==> src/rtl/aq_gemac_pkg.sv <==
// Shared types and constants for the GbE MAC PAUSE logic (Tx scheduler and Rx pause counter).
package aq_gemac_pkg;

  localparam int QUANTA_W        = 16;
  localparam int QUANTA_CLKS_DEF = 64;
  localparam logic [QUANTA_W-1:0] CNT_MAX = '1;

  typedef enum logic [1:0] {
    ST_IDLE      = 2'd0,
    ST_XOFF_REQ  = 2'd1,
    ST_XOFF_HOLD = 2'd2,
    ST_XON_REQ   = 2'd3
  } pause_state_e;

endpackage

==> src/rtl/aq_gemac_quanta_tick.sv <==
// Pause-quantum prescaler: counts 0..QUANTA_CLKS-1 while not cleared, pulses tick on wrap.
module aq_gemac_quanta_tick
  import aq_gemac_pkg::*;
#(
  parameter int QUANTA_CLKS = QUANTA_CLKS_DEF
) (
  input  logic clk,
  input  logic rst,
  input  logic clear,
  output logic tick
);

  localparam int CW = (QUANTA_CLKS > 1) ? $clog2(QUANTA_CLKS) : 1;

  logic [CW-1:0] count;

  assign tick = !clear && (count == CW'(QUANTA_CLKS - 1));

  always_ff @(posedge clk) begin
    if (rst || clear) begin
      count <= '0;
    end else if (tick) begin
      count <= '0;
    end else begin
      count <= count + 1'b1;
    end
  end

endmodule

==> src/rtl/aq_gemac_pause_tx_ctrl.sv <==
// Tx PAUSE scheduler: raises XOFF/XON frame requests from Rx FIFO watermarks.
// Optional XON frame generation is enabled by defining AQ_GEMAC_PAUSE_XON_EN.
//
// state        | meaning
// ST_IDLE      | no remote pause in force, watching for XOFF condition
// ST_XOFF_REQ  | XOFF frame requested, waiting for Tx MAC ack
// ST_XOFF_HOLD | XOFF in force, refresh timer running
// ST_XON_REQ   | zero-quanta frame requested, waiting for Tx MAC ack
module aq_gemac_pause_tx_ctrl
  import aq_gemac_pkg::*;
#(
  parameter int FIFO_AW     = 11,
  parameter int QUANTA_CLKS = QUANTA_CLKS_DEF
) (
  input  logic                CLK,
  input  logic                RST,
  input  logic                PAUSE_TX_ENABLE,
  input  logic [FIFO_AW:0]    RX_FIFO_LEVEL,
  input  logic [FIFO_AW:0]    XOFF_THRESH,
  input  logic [FIFO_AW:0]    XON_THRESH,
  input  logic [QUANTA_W-1:0] PAUSE_TIME,
  input  logic [QUANTA_W-1:0] REFRESH_TIME,
  output logic                PAUSE_REQ,
  output logic [QUANTA_W-1:0] PAUSE_REQ_QUANTA,
  input  logic                PAUSE_ACK,
  output logic                XOFF_ACTIVE,
  output logic [QUANTA_W-1:0] PAUSE_FRAME_CNT
);

  pause_state_e        state, state_nxt;
  logic [QUANTA_W-1:0] quanta;
  logic [QUANTA_W-1:0] refresh_cnt;
  logic [QUANTA_W-1:0] frame_cnt;
  logic                xoff_active;
  logic                q_tick;
  logic                xoff_cond, xon_cond, exit_hold;
  logic                refresh_zero_next, refresh_expire, ack_taken;

  aq_gemac_quanta_tick #(
    .QUANTA_CLKS(QUANTA_CLKS)
  ) u_quanta_tick (
    .clk  (CLK),
    .rst  (RST),
    .clear(state != ST_XOFF_HOLD),
    .tick (q_tick)
  );

  assign xoff_cond = (RX_FIFO_LEVEL >= XOFF_THRESH);
  assign xon_cond  = (RX_FIFO_LEVEL < XON_THRESH);
  assign exit_hold = xon_cond || !PAUSE_TX_ENABLE;

  // Expire on the tick that brings the counter to zero so the re-send lands
  // exactly REFRESH_TIME quanta after the accepted XOFF.
  assign refresh_zero_next = (refresh_cnt == '0) || (q_tick && (refresh_cnt == QUANTA_W'(1)));
  assign refresh_expire    = (REFRESH_TIME != '0) && refresh_zero_next && xoff_cond;

  assign PAUSE_REQ        = (state == ST_XOFF_REQ) || (state == ST_XON_REQ);
  assign PAUSE_REQ_QUANTA = quanta;
  assign XOFF_ACTIVE      = xoff_active;
  assign PAUSE_FRAME_CNT  = frame_cnt;
  assign ack_taken        = PAUSE_ACK && PAUSE_REQ;

  always_comb begin
    state_nxt = state;
    case (state)
      ST_IDLE: begin
        if (PAUSE_TX_ENABLE && xoff_cond) state_nxt = ST_XOFF_REQ;
      end
      ST_XOFF_REQ: begin
        if (PAUSE_ACK) state_nxt = ST_XOFF_HOLD;
      end
      ST_XOFF_HOLD: begin
        if (exit_hold) begin
`ifdef AQ_GEMAC_PAUSE_XON_EN
          state_nxt = ST_XON_REQ;
`else
          state_nxt = ST_IDLE;
`endif
        end else if (refresh_expire) begin
          state_nxt = ST_XOFF_REQ;
        end
      end
      ST_XON_REQ: begin
`ifdef AQ_GEMAC_PAUSE_XON_EN
        if (PAUSE_ACK) state_nxt = ST_IDLE;
`else
        state_nxt = ST_IDLE;
`endif
      end
      default: state_nxt = ST_IDLE;
    endcase
  end

  always_ff @(posedge CLK) begin
    if (RST) begin
      state       <= ST_IDLE;
      quanta      <= '0;
      xoff_active <= 1'b0;
      refresh_cnt <= '0;
      frame_cnt   <= '0;
    end else begin
      state <= state_nxt;

      // Quanta is captured on entry so it stays frozen for the whole handshake.
      if ((state_nxt == ST_XOFF_REQ) && (state != ST_XOFF_REQ)) begin
        quanta <= PAUSE_TIME;
      end else if ((state_nxt == ST_XON_REQ) && (state != ST_XON_REQ)) begin
        quanta <= '0;
      end

      if ((state == ST_XOFF_REQ) && ack_taken) begin
        xoff_active <= 1'b1;
      end else if ((state == ST_XOFF_HOLD) &&
                   ((state_nxt == ST_IDLE) || (state_nxt == ST_XON_REQ))) begin
        xoff_active <= 1'b0;
      end

      if ((state == ST_XOFF_REQ) && ack_taken) begin
        refresh_cnt <= REFRESH_TIME;
      end else if (q_tick && (refresh_cnt != '0)) begin
        refresh_cnt <= refresh_cnt - QUANTA_W'(1);
      end

      if (ack_taken && (frame_cnt != CNT_MAX)) begin
        frame_cnt <= frame_cnt + QUANTA_W'(1);
      end
    end
  end

endmodule

==> config.mk <==
export PLATFORM = ihp-sg13g2
export DESIGN_NAME = aq_gemac_pause_tx_ctrl
export DESIGN_NICKNAME = d
export VERILOG_FILES = /design/src/rtl/aq_gemac_pkg.sv /design/src/rtl/aq_gemac_quanta_tick.sv /design/src/rtl/aq_gemac_pause_tx_ctrl.sv
export SDC_FILE = /design/constraint.sdc
export NUM_CORES = 1
export LEC_CHECK = 0
export ABC_AREA = 1
export BUFFER_PORTS_ARGS = -buffer_cell sg13g2_buf_1
export CAP_MARGIN = 20
export CELL_PAD_IN_SITES_DETAIL_PLACEMENT = 1
export CELL_PAD_IN_SITES_GLOBAL_PLACEMENT = 2
export CORE_MARGIN = 22
export CORE_UTILIZATION = 30
export DETAILED_ROUTE_END_ITERATION = 7
export PLACE_DENSITY = 0.84
export REMOVE_ABC_BUFFERS = 1
export SLEW_MARGIN = 5
export SYNTH_ARGS = -nofsm -noshare
export SYNTH_HDL_FRONTEND = slang
export SYNTH_SLANG_ARGS = --single-unit
==> constraint.sdc <==
create_clock -name CLK -period 2.3 [get_ports CLK]
set_clock_uncertainty 0.15 [all_clocks]
set_input_delay 0.115 -clock CLK [delete_from_list [all_inputs] [get_ports CLK]]
set_output_delay 0.115 -clock CLK [all_outputs]
set_load 0.1 [all_outputs]
# Word level (Yosys, flattened, before mapping)
# Cells that the tools add are included.
[classes]
bitwise = 0
muxes = 11
addsub = 3
mul = 0
eq_ne = 11
n_lt_le_gt_ge = 2
shift = 0
reduce_logical = 28
n_div = 0
[op_table]
columns = ["op", "count"]
rows = [
  ["$mux 16", 4],
  ["$reduce_bool 16->1", 2],
  ["$add 16x1->16 const B", 1],
  ["$eq 16x1->1 const B", 1],
  ["$logic_not 16->1", 1],
  ["$ne 16x16->1 const B", 1],
  ["$sub 16x1->16 const B", 1],
  ["$ge 12x12->1", 1],
  ["$logic_and 1x1->1", 12],
  ["$lt 12x12->1", 1],
  ["$mux 2", 4],
  ["$pmux 2 s4", 1],
  ["$add 6x1->6 const B", 1],
  ["$eq 2x2->1 const B", 3],
  ["$eq 6x6->1 const B", 1],
  ["$reduce_bool 2->1", 3],
  ["$logic_or 1x1->1", 5],
  ["$eq 2x1->1 const B", 2],
  ["$logic_not 2->1", 2],
  ["$ne 2x2->1 const B", 2],
  ["$logic_not 1->1", 2],
  ["$mux 1", 2],
  ["$ne 2x1->1 const B", 1],
  ["$reduce_or 2->1", 1],
]
[word_totals]
latch_bits = 0
mem_bits_rw = 0
memories = 0
mem_bits_ro = 0
input_bits = 72
ff_bits = 57

# Longest topological paths before layout
# Gate-level depths: netlist of the first run.
[logic_depth]
word_depth = 15
depth_mapped = 19

# Modules after synthesis
# From an unflattened synthesis of the first run, not the netlist that was laid out.
[hier_totals]
cells_unflattened = 502
area_unflattened_um2 = 6506.2
[modules_own_cells]
columns = ["module", "cells_each", "area_each_um2", "seq_area_each_um2", "instances"]
rows = [
  ["aq_gemac_pause_tx_ctrl", 471, 5992.7, 2498.4, 1],
  ["aq_gemac_quanta_tick", 31, 513.5, 293.9, 1],
]

# Worst setup path after synthesis of the first run
# No wires, ideal clock.
[synth_timing]
path_type = "register -> register"
from = "reg frame_cnt[0] (netlist: PAUSE_FRAME_CNT[0])"
to = "reg frame_cnt[9] (netlist: PAUSE_FRAME_CNT[9])"
path_slack_ns = 0.272
required_time_ns = 2.011
t_arrival_ns = 1.739
setup_time_ns = 0.139
path_stages_with_launch = 11
period_less_slack_ns = 2.028
cell_sequence = "dfrbpq_1 > nand2_1 > inv_1 > nand2_1 > nor4_1 > nand3_1 > nand3b_1 > nand2_1 > inv_1 > buf_2 > a221oi_1"
[synth_via]
elab_chain_cells = 2
word_cells_on_any_way = 3
cone_classes = "1 x add/sub; 1 x eq/ne; 1 x reduce/logical"
[synth_rtl]
columns = ["item", "line_no", "text"]
rows = [
  ["start: declaration", "aq_gemac_pause_tx_ctrl.sv:33", "logic [QUANTA_W-1:0] frame_cnt;"],
  ["start signal: assignment", "aq_gemac_pause_tx_ctrl.sv:125", "frame_cnt <= frame_cnt + QUANTA_W'(1);"],
  ["parallel branches: the longest is 2 deep, another holds $add 16x1->16", "--", ""],
]
# Several ways; the timed one is not identified.
# A chain may end at the register's enable or synchronous reset.

# Worst setup path after layout of the first run
[layout_timing]
from = "reg refresh_cnt[3]"
to = "reg quanta[15] (netlist: PAUSE_REQ_QUANTA[15])"
[layout_via]
elab_chain_cells = 11
word_cells_on_any_way = 15
cone_classes = "3 x eq/ne; 4 x mux; 8 x reduce/logical"
[layout_rtl]
columns = ["item", "line_no", "text"]
rows = [
  ["start: declaration", "aq_gemac_pause_tx_ctrl.sv:32", "logic [QUANTA_W-1:0] refresh_cnt;"],
  ["start signal: assignment", "aq_gemac_pause_tx_ctrl.sv:121", "refresh_cnt <= refresh_cnt - QUANTA_W'(1);"],
  ["$eq 16x1->1", "aq_gemac_pause_tx_ctrl.sv:54", "assign refresh_zero_next = (refresh_cnt == '0) || (q_tick && (refresh_cnt == QUANTA_W'(1)));"],
  ["$logic_and 1x1->1", "aq_gemac_pause_tx_ctrl.sv:54", ""],
  ["$logic_or 1x1->1 (*)", "aq_gemac_pause_tx_ctrl.sv:54", ""],
  ["$logic_and 1x1->1 (*) (2 in a row)", "aq_gemac_pause_tx_ctrl.sv:55", "assign refresh_expire = (REFRESH_TIME != '0) && refresh_zero_next && xoff_cond;"],
  ["$mux 2 (*)", "aq_gemac_pause_tx_ctrl.sv:79", "end else if (refresh_expire) begin"],
  ["$mux 2 (*)", "aq_gemac_pause_tx_ctrl.sv:73", "if (exit_hold) begin"],
  ["$pmux 2 s4 (*)", "aq_gemac_pause_tx_ctrl.sv:65", "case (state)"],
  ["$eq 2x1->1 or $eq 2x2->1 (tied branches)", "aq_gemac_pause_tx_ctrl.sv:105, aq_gemac_pause_tx_ctrl.sv:107", ""],
  ["$logic_and 1x1->1 (on tied branches)", "aq_gemac_pause_tx_ctrl.sv:105, aq_gemac_pause_tx_ctrl.sv:107", ""],
  ["$mux 16 or $reduce_bool 2->1 (tied branches)", "--", ""],
  ["end signal: assignment", "aq_gemac_pause_tx_ctrl.sv:97", "quanta <= '0;"],
  ["end signal: assignment", "aq_gemac_pause_tx_ctrl.sv:106", "quanta <= PAUSE_TIME;"],
  ["end signal: assignment", "aq_gemac_pause_tx_ctrl.sv:108", "quanta <= '0;"],
  ["end: declaration", "aq_gemac_pause_tx_ctrl.sv:31", "logic [QUANTA_W-1:0] quanta;"],
]
# Mark *: on every way between the ends. The rest lies on a longest branch, timed or not.

==> metrics.md, run 1 <==
| Metric | Value |
|---|---|
| Largest area contributor in the netlist | dfrbpq_1 |
| Vias in the first global route | 4,034 |
| Post-synthesis instance total | 487 |
| Initial Util | 30.7% |
| Avg Cell Area, Syn | 13.2 µm² |
| Total Neg Setup Slack | 0 ns |
| Max-fanout violation count | 1 |
| Sequential fraction of design power | 42.4% |
| CTS sink count | 57 |
| P_leak | 725 nW |
| Largest stage delay on the critical path | 0.24 ns |
| Highest clock rate | 0.483 GHz |
| Drt drc | 0 |
| Worst setup margin | 0.230 ns |
| # fillers | 1,583 |
| Post-Syn Area | 6430 µm² |
| Metal2 WL | 9820 µm |
| Post-synth top area share | 43.4% |
| Sequential area share after synthesis | 43.4% |
| Final HPWL DP | 13,700 µm |
| Routed WL | 16,700 µm |
| Most frequent cells in the layout | buf_1, nand2_1, inv_1, dfrbpq_1, tiehi |
| Die X | 190 µm |
| Top post-synthesis cells by area | dfrbpq_1, nand2_1, inv_1 |
| Worst path slowest cell | nand4_1 |
| Clock buffer depth | 2 |
| CTS tree | done |
| I/O pin cnt | 106 |
| Die area | 36,200 µm² |
| Worst Setup Start Kind | flop |
| Synth warnings | 1 |
| Inserted Clock Buffers | 17 |
| Sw frac | 21.7% |
| Leading cell type in the layout, fill and taps excluded | buf_1 |
| Clk root buf | buf_8 |
| Comb power frac | 15.0% |
| Setup WS pre-CTS | 0.269 ns |
| Worst vdd ir | 7.51 mV |
| PostCTS Resize Cnt | 0 |
| Tapcell Cnt | 0 |
| PD cells | 378 nW/µm² |
| Hold Fails Final Rpt | 0 |
| DR iter-0 viols | 209 |
| Num rows | 38 |
| Top Family by Delay on Critical Path | simple AND/OR/NAND/NOR gates |
| DR WL/cell | 23.6 µm |
| Max_slew headroom | 81.9% |
| Port Buffers | 105 |
| RSZ-0062 raised after global routing | no |
| Failing checks | max-fanout violations |
| Tightest Pin Transition | 0.453 ns |
| H-tree depth | 4 |
| Total power | 3.38 mW |
| Net Sw Power | 0.733 mW |
| Diode count | 0 |
| Fin util | 42.6% |
| DR vias | 3,732 |
| Metal4 Wirelength | 244 µm |
| Fraction of the cycle the final worst path needs | 90.0% |
| Internal power | 2.64 mW |
| Distinct cells, synth | 31 |
| Metal2 Usage GRT | 17.4% |
| Worst Setup End Kind | flop |
| DP Area | 7610 µm² |
| Largest net degree at the start of global routing | 17 |
| Worst EP required | 2.32 ns |
| Critical-path cell list | inv_1, nand4_1, nor2_2, nand2_2, nor2_2, inv_2, nor2b_2, inv_1, nor2_2, nand2_2, nand2_2, nand2_2, a21oi_2, nand2_2, nand2_2, nand2_2, buf_1, nand2b_1, nor2b_1 |
| Critical path class | reg2reg |
| Die height | 190 µm |
| Area Growth Syn to Fin | 38.8% |
| Crit path time final | 2.07 ns |
| R2R Setup Slk | 0.23 ns |
| Final Setup Violations | 0 |
| GRT Overall Usage | 6.38% |
| Routed length on Metal3 | 6620 µm |
| Outcome | finished with violations |
| Later-pin clock latency in the skew report | 0.29 ns |
| CP bufs+invs | 4 |
| Metal4 Track Usage GR | 0% |
| Initial antenna violation count | 0 |
| First-pass GRT wire length | 26,300 µm |
| Remaining antenna violation count | 0 |
| Design area | 8920 µm² |
| Register bit total from synthesis | 57 |
| GR Util Metal3 | 9.05% |
| GPL Wtd Cong | 0.568 |
| Vias/cell | 5.26 |
| Crit path max fanout | 8 |
| Max-slew violation count | 0 |
| Worst-path clk slew | 0.03 ns |
| Grt ovf | 0 |
| Worst Path Arrival | 2.09 ns |
| Share of cells above drive strength 1 | 7.76% |
| Clock Power Share | 42.6% |
| Busiest grt layer | Metal2 |
| Worst path most repeated cell | nand2_2 |
| Maxcap violations | 0 |
| Pre-Repair DR Iteration Count | 4 |
| Worst min path class | in2reg |
| Core area | 21,000 µm² |
| Layout Nets | 776 |
## layer usage
metal	part of all wire, %	vias up
Metal5	0.048	-
Metal4	1.5	2
Metal3	40	52
Metal2	59	1677
Metal1	-	2001
## registers in the layout (all words and copies together) (netlist names)
signal,count
PAUSE_FRAME_CNT,16
PAUSE_REQ_QUANTA,16
refresh_cnt,16
u_quanta_tick.count,6
state,2
XOFF_ACTIVE,1
## layout make-up
cell class	instances	area (µm²)	share of cell area, %
multi-input combinational	337	3060	34.3
sequential	57	2790	31.3
timing repair buffer	159	1450	16.2
clock buffer	17	749	8.40
inverter	75	423	4.74
tie	57	414	4.64
clock inverter	7	38.1	0.427
## cells in the mapped netlist, drive strengths merged
master / count
nor3: 9
xnor2: 1
inv: 75
and3: 3
a221oi: 7
tiehi: 1
buf: 17
o21ai: 31
nand2b: 30
a22oi: 5
nor2: 48
nand2: 87
and2: 1
nor2b: 24
nor4: 11
a21o: 1
xor2: 1
a21oi: 43
nand3b: 1
dfrbpq: 57
nand4: 6
nand3: 28
## worst reg2reg max path: cells and delay by family, from the launching register on
| family | cells | stage delay, ns |
|---|---|---|
| flip-flops | 1 | 0.21 |
| AO/OA/AOI/OAI | 1 | 0.08 |
| buffers and inverters | 4 | 0.33 |
| AND/OR/NAND/NOR | 14 | 1.16 |
## worst paths after layout
kind,end,start,depth (start not counted)
min reg2reg,u_quanta_tick.count[0],u_quanta_tick.count[0],1
min,state[0],PAUSE_ACK,4
max reg2reg,PAUSE_REQ_QUANTA[15],refresh_cnt[3],19
max,PAUSE_REQ_QUANTA[15],refresh_cnt[3],19
## power by group through the flow
stage	clock network, mW	registers (mW)	logic (mW)
after global placement	0	1.44	0.461
final	1.44	1.43	0.508
after floorplan	0	1.55	0.235
after global routing	1.51	1.43	0.557
after CTS	1.46	1.43	0.510
after detailed placement	0	1.44	0.473
## through the flow
stage                     cells  hold slack [ns]
final                       709          0.00928
after global routing        709           0.0159
after floorplan             526           0.0177
after global placement      653            0.106
after detailed placement    653            0.121
after CTS                   709          0.00321
## cells by family (layout without fill, tap and decap cells)
family	Yosys count	in the layout	share of synthesized area, %
and+or+nand+nor	248	248	34.0
AOI/OAI and AO/OA	87	87	13.2
DFF	57	57	43.4
other	1	57	0.113
buffers and inverters	92	258	8.86
xor gates and xnor gates	2	2	0.452
## what timing repair did
item,in CTS,in global routing
hold endpoints to repair,37,0
hold buffers,32,0
setup buffers,0,0
(Power assumes the default switching activity.)
==> run 2, diff against run 1 <==
Settings changed: CORE_UTILIZATION 30 to 32, PLACE_DENSITY 0.84 to 0.88.
==> run 2 against run 1 <==
The run still ends with max-fanout violations unresolved. Hold slack improved by 0.014 ns. Non-clock buffer count rose by 1. Via count down 1.9%. Final cell count grew 0.14%. Count of clock-buffer cells in the layout stayed put. Final area up 0.26%. Utilization grew 2.6 points. Global-route usage up 0.31 points. Maximum frequency grew 0.57%. Critical path depth is the same. Worst setup slack improved by 0.012 ns. Clock power about the same. Largest cell class unchanged.
==> metrics.md, run 2 (synthesized netlist as in run 1, its figures left out) <==
| Metric | Value |
|---|---|
| Worst path slowest cell | nand4_1 |
| CP bufs+invs | 4 |
| Reg2reg start | refresh_cnt[3] |
| Layout Nets | 777 |
| CTS tree | done |
| Max-fanout violation count | 1 |
| Worst Min Path Start | REFRESH_TIME[15] |
| Remaining antenna violation count | 0 |
| Worst Path Arrival | 2.08 ns |
| Postcts setup bufs | 0 |
| DR iter-0 viols | 136 |
| Highest clock rate | 0.486 GHz |
| Most frequent cells in the layout | buf_1, nand2_1, inv_1, dfrbpq_1, tiehi |
| Worst min path class | in2reg |
| Hold_ws | 0.0230 ns |
| Drt drc | 0 |
| Area Growth Syn to Fin | 39.1% |
| DR WL/cell | 23.1 µm |
| Critical path class | reg2reg |
| Top Family by Delay on Critical Path | simple AND/OR/NAND/NOR gates |
| Largest net degree at the start of global routing | 17 |
| Maxcap violations | 0 |
| Port Buffers | 105 |
| Die area | 34,500 µm² |
| Clk root buf | buf_8 |
| Worst Setup Start Kind | flop |
| GRT Overall Usage | 6.69% |
| Worst-path clk slew | 0.03 ns |
| Worst EP required | 2.32 ns |
| Initial Util | 32.5% |
| Crit path from | refresh_cnt[3] |
| RSZ-0062 raised after global routing | no |
| Share of cells above drive strength 1 | 7.61% |
| Tapcell Cnt | 0 |
| DR vias | 3,660 |
| Critical-path cell list | inv_1, nand4_1, nor2_2, nand2_2, nor2_2, inv_2, nor2b_2, inv_1, nor2_2, nand2_2, nand2_2, nand2_2, a21oi_2, nand2_2, nand2_2, nand2_2, buf_1, nand2b_1, nor2b_1 |
| Worst Setup End Kind | flop |
| Routed WL | 16,400 µm |
| Inserted Clock Buffers | 17 |
| Final Setup Violations | 0 |
| I/O pin cnt | 106 |
| Later-pin clock latency in the skew report | 0.30 ns |
| Vias/cell | 5.15 |
| Worst path most repeated cell | nand2_2 |
| Initial antenna violation count | 0 |
| Max-slew violation count | 0 |
| Num rows | 37 |
| H-tree depth | 4 |
| Tightest Pin Transition | 0.446 ns |
| PD cells | 377 nW/µm² |
| Leading cell type in the layout, fill and taps excluded | buf_1 |
| Diode count | 0 |
| Outcome | finished with violations |
| Failing checks | max-fanout violations |
| Clock buffer depth | 2 |
| Fraction of the cycle the final worst path needs | 89.5% |
| Worst vdd ir | 6.11 mV |
| Crit path time final | 2.06 ns |
| Total Neg Setup Slack | 0 ns |
| P_leak | 652 nW |
| First-pass GRT wire length | 25,900 µm |
| Core area | 19,800 µm² |
| Final HPWL DP | 13,200 µm |
| Largest stage delay on the critical path | 0.22 ns |
| Crit path max fanout | 8 |
| Pre-Repair DR Iteration Count | 4 |
| Hold Fails Final Rpt | 0 |
| CTS sink count | 57 |
| GPL Wtd Cong | 0.526 |
| Die height | 186 µm |
| Vias in the first global route | 3,998 |
| Die X | 186 µm |
| Grt ovf | 0 |
| Max_slew headroom | 82.2% |
## run 2: worst paths after layout
kind | slack, ns | endpoint | depth (start not counted)
hold reg to reg | 0.11 | u_quanta_tick.count[0] | 1
setup / recovery | 0.24 | PAUSE_REQ_QUANTA[15] | 19
hold / removal | 0.02 | refresh_cnt[15] | 4
setup reg to reg | 0.24 | PAUSE_REQ_QUANTA[15] | 19
## run 2: area by class of cell
| cell class | count | area, µm² |
|---|---|---|
| tie | 57 | 414 |
| inverter | 75 | 423 |
| multi-input combinational | 337 | 3060 |
| clock buffer | 17 | 749 |
| clock inverter | 7 | 38.1 |
| sequential | 57 | 2790 |
| fill | 1491 | 10900 |
| timing repair buffer | 160 | 1470 |
## run 2: through the flow
step | util [%] | power, mW | cells | cell area, µm² | worst slack [ns]
finish | 45.2 | 3.38 | 710 | 8940 | 0.242
global route | 45.2 | 3.50 | 710 | 8940 | 0.0658
CTS | 45.2 | 3.40 | 710 | 8940 | 0.247
detailed placement | 38.4 | 1.91 | 652 | 7600 | 0.250
global placement | 38.4 | 1.90 | 652 | 7600 | 0.329
floorplan | - | 1.79 | 526 | 6690 | 0.0785
## run 2: repair_timing
action / in CTS / in global routing
hold buffers: 34 / 0
endpoints found under the hold margin: 38 / 0
resized for setup: 0 / 0
## run 2: worst reg2reg max path: stages (launching register included)
cell and delay [ns]:
dfrbpq_1 0.20, inv_1 0.04, nand4_1 0.22, nor2_2 0.12
nand2_2 0.09, nor2_2 0.07, inv_2 0.05, nor2b_2 0.06
inv_1 0.05, nor2_2 0.07, nand2_2 0.07, nand2_2 0.04
nand2_2 0.06, a21oi_2 0.08, nand2_2 0.07, nand2_2 0.07
nand2_2 0.05, buf_1 0.19, nand2b_1 0.08, nor2b_1 0.10
## run 2: layer usage
layer	part of all wire, %	global-route usage (%)	vias to the layer above	routed length [µm]
Metal1	-	-	2008	-
Metal4	2.3	0	0	380
Metal3	38	9.28	54	6210
Metal5	0	0	-	0
Metal2	60	18.6	1598	9850
## run 2: power by group
group	internal [mW]	switching, mW
Combinational	0.188	0.324
Clock	1.05	0.387
Sequential	1.41	0.0208
Total	2.64	0.732
==> run 3, diff against run 2 <==
Settings changed: SYNTH_HIERARCHICAL set to 1.
==> run 3 against run 2 <==
The flow still finishes with violations (max-fanout violations). Maximum frequency fell by 1.3%. Total power shrank 1.6%. Clock power about the same. Final area grew 0.91%. Hold slack better by 0.0015 ns. Non-clock buffer count is 1 higher. Largest cell class unchanged.
==> metrics.md, run 3 <==
| Metric | Value |
|---|---|
| Vias/cell | 5.08 |
| Clock Power Share | 43.3% |
| Initial antenna violation count | 0 |
| Fraction of the cycle the final worst path needs | 90.7% |
| Synth warnings | 4 |
| RSZ-0062 raised after global routing | no |
| DR vias | 3,683 |
| Remaining antenna violation count | 0 |
| First-pass GRT wire length | 25,900 µm |
| Max-fanout violation count | 1 |
| Worst-path clk slew | 0.03 ns |
| Sequential area share after synthesis | 42.9% |
| CTS sink count | 57 |
| Num rows | 37 |
| Worst EP required | 2.32 ns |
| Failing checks | max-fanout violations |
| Grt ovf | 0 |
| Routed WL | 16,500 µm |
| Distinct cells, synth | 31 |
| GPL Wtd Cong | 0.513 |
| # fillers | 1,465 |
| Post-synthesis instance total | 502 |
| Layout Nets | 792 |
| Later-pin clock latency in the skew report | 0.29 ns |
| Sw frac | 21.4% |
| Clock buffer depth | 2 |
| Core area | 19,900 µm² |
| Comb power frac | 13.9% |
| Diode count | 0 |
| H-tree depth | 4 |
| Setup WS pre-CTS | 0.209 ns |
| Reg area | 2790 µm² |
| Worst setup margin | 0.215 ns |
| Worst Setup End Kind | flop |
| Final Setup Violations | 0 |
| Net Sw Power | 0.711 mW |
| Register bit total from synthesis | 57 |
| Max-slew violation count | 0 |
| Total Neg Setup Slack | 0 ns |
| Avg Cell Area, Syn | 13.0 µm² |
| I/O pin cnt | 106 |
| Tightest Pin Transition | 0.455 ns |
| Worst Setup Start Kind | flop |
| Max_slew headroom | 81.9% |
| Critical path class | reg2reg |
| DR iter-0 viols | 142 |
| Top post-synthesis cells by area | dfrbpq_1, nand2_1, inv_1 |
| Post-synth top area share | 42.9% |
| Crit path time final | 2.09 ns |
| Sequential fraction of design power | 42.7% |
| Worst vdd ir | 4.00 mV |
| Largest area contributor in the netlist | dfrbpq_1 |
| Internal power | 2.61 mW |
| Port Buffers | 105 |
| Inserted Clock Buffers | 17 |
| Outcome | finished with violations |
| Worst min path class | in2reg |
| Crit path max fanout | 7 |
| Area of the multi-input gates | 3160 µm² |
| Final HPWL DP | 13,300 µm |
| Die X | 187 µm |
| Postcts setup bufs | 0 |
| Vias in the first global route | 3,986 |
| Worst Path Arrival | 2.11 ns |
| Clk root buf | buf_8 |
| Drt drc | 0 |
| Die area | 34,800 µm² |
| Maxcap violations | 0 |
| Hold Fails Final Rpt | 0 |
| Initial Util | 32.7% |
| GRT Overall Usage | 6.65% |
| P_leak | 658 nW |
| DR WL/cell | 22.8 µm |
| Most frequent cells in the layout | buf_1, nand2_1, inv_1, dfrbpq_1, tiehi |
| Share of cells above drive strength 1 | 6.21% |
| Tapcell Cnt | 0 |
| CTS tree | done |
| Area Growth Syn to Fin | 38.7% |
| Post-synth top cells | nand2_1, inv_1, dfrbpq_1 |
| Post-Syn Area | 6510 µm² |
| Leading cell type in the layout, fill and taps excluded | buf_1 |
| Total power | 3.32 mW |
| Hold_ws | 0.0245 ns |
| Pre-Repair DR Iteration Count | 4 |
| Die height | 187 µm |
| Count leader, synth | nand2_1 |
| Largest net degree at the start of global routing | 17 |
| Highest clock rate | 0.480 GHz |
| Top_reg_cell synth | dfrbpq_1 |
| PD cells | 368 nW/µm² |
[run 3: changes by cell type in the layout (fill, tap and decap cells not counted), sizes merged, moves of 2 or more]
cell and delta:
nand3 +2, nor2b +9, nor2 +3, xor2 +2, nor3 +3, a21o +2, nand2 +6, a221oi -2
buf +2, inv -3, a21oi -6, nor4 -2
[run 3: metal layers]
metal / share of wire [%] / vias to the layer above / global-route usage [%] / routed length (µm)
Metal5: 0 / - / 0 / 0
Metal4: 1.0 / 0 / 0 / 171
Metal3: 39 / 20 / 9.38 / 6430
Metal2: 60 / 1620 / 18.3 / 9890
Metal1: - / 2043 / - / -
[run 3: what timing repair did]
action,CTS,global route
endpoints found under the hold margin,39,0
setup endpoints to repair,0,6
resized for setup,0,1
hold buffers,33,0
[run 3: logic make-up after synthesis]
family / Yosys count / synth area share [%]
AOI/OAI and AO/OA: 81 / 12.1
xor gates and xnor gates: 4 / 0.892
buffers and inverters: 89 / 8.31
DFF: 57 / 42.9
other: 2 / 0.223
and+or+nand+nor: 269 / 35.5
[run 3: path summary, 6_finish.rpt]
path,start,end,slack (ns),depth (start not counted)
worst max register to register,u_quanta_tick/count[0],PAUSE_REQ_QUANTA[12],0.21,14
worst max-delay path,u_quanta_tick/count[0],PAUSE_REQ_QUANTA[12],0.21,14
worst min-delay path,REFRESH_TIME[13],refresh_cnt[13],0.02,4
worst min register to register,XOFF_ACTIVE,XOFF_ACTIVE,0.15,2
[run 3: per-stage QoR]
| step | cell area, µm² | util (%) | cells |
|---|---|---|---|
| after detailed placement | 7700 | 38.7 | 668 |
| after floorplan | 6760 | - | 540 |
| after CTS | 9020 | 45.4 | 725 |
| after global routing | 9030 | 45.4 | 725 |
| final | 9030 | 45.4 | 725 |
| after global placement | 7700 | 38.7 | 668 |
[run 3: critical path: stages, from the launching register on]
cell,delay [ns]
dfrbpq_1,0.22
nand2_2,0.09
nor3_2,0.14
nand3_1,0.19
nor2_2,0.14
nand3_1,0.11
nor2_1,0.09
nand4_1,0.14
a21o_1,0.16
a21oi_2,0.07
nand2_2,0.08
nand2_2,0.06
buf_1,0.17
nand2b_1,0.09
nor2b_1,0.08
[run 3: power groups by stage]
| stage | combinational [mW] | sequential [mW] | clock (mW) |
|---|---|---|---|
| 6_report | 0.463 | 1.42 | 1.44 |
| 4_1_cts | 0.467 | 1.42 | 1.47 |
| 5_1_grt | 0.511 | 1.42 | 1.51 |
| 2_1_floorplan | 0.210 | 1.53 | 0 |
| 3_5_place_dp | 0.429 | 1.43 | 0 |
| 3_3_place_gp | 0.416 | 1.43 | 0 |
[run 3: final cells by class]
type / instances / area share, %
repair buffers: 161 / 16.3
clock inverters: 7 / 0.422
multi-input cells: 354 / 35.0
clock buffers: 17 / 8.30
flip-flops and latches: 57 / 30.9
tie cells: 57 / 4.58
inverters: 72 / 4.42
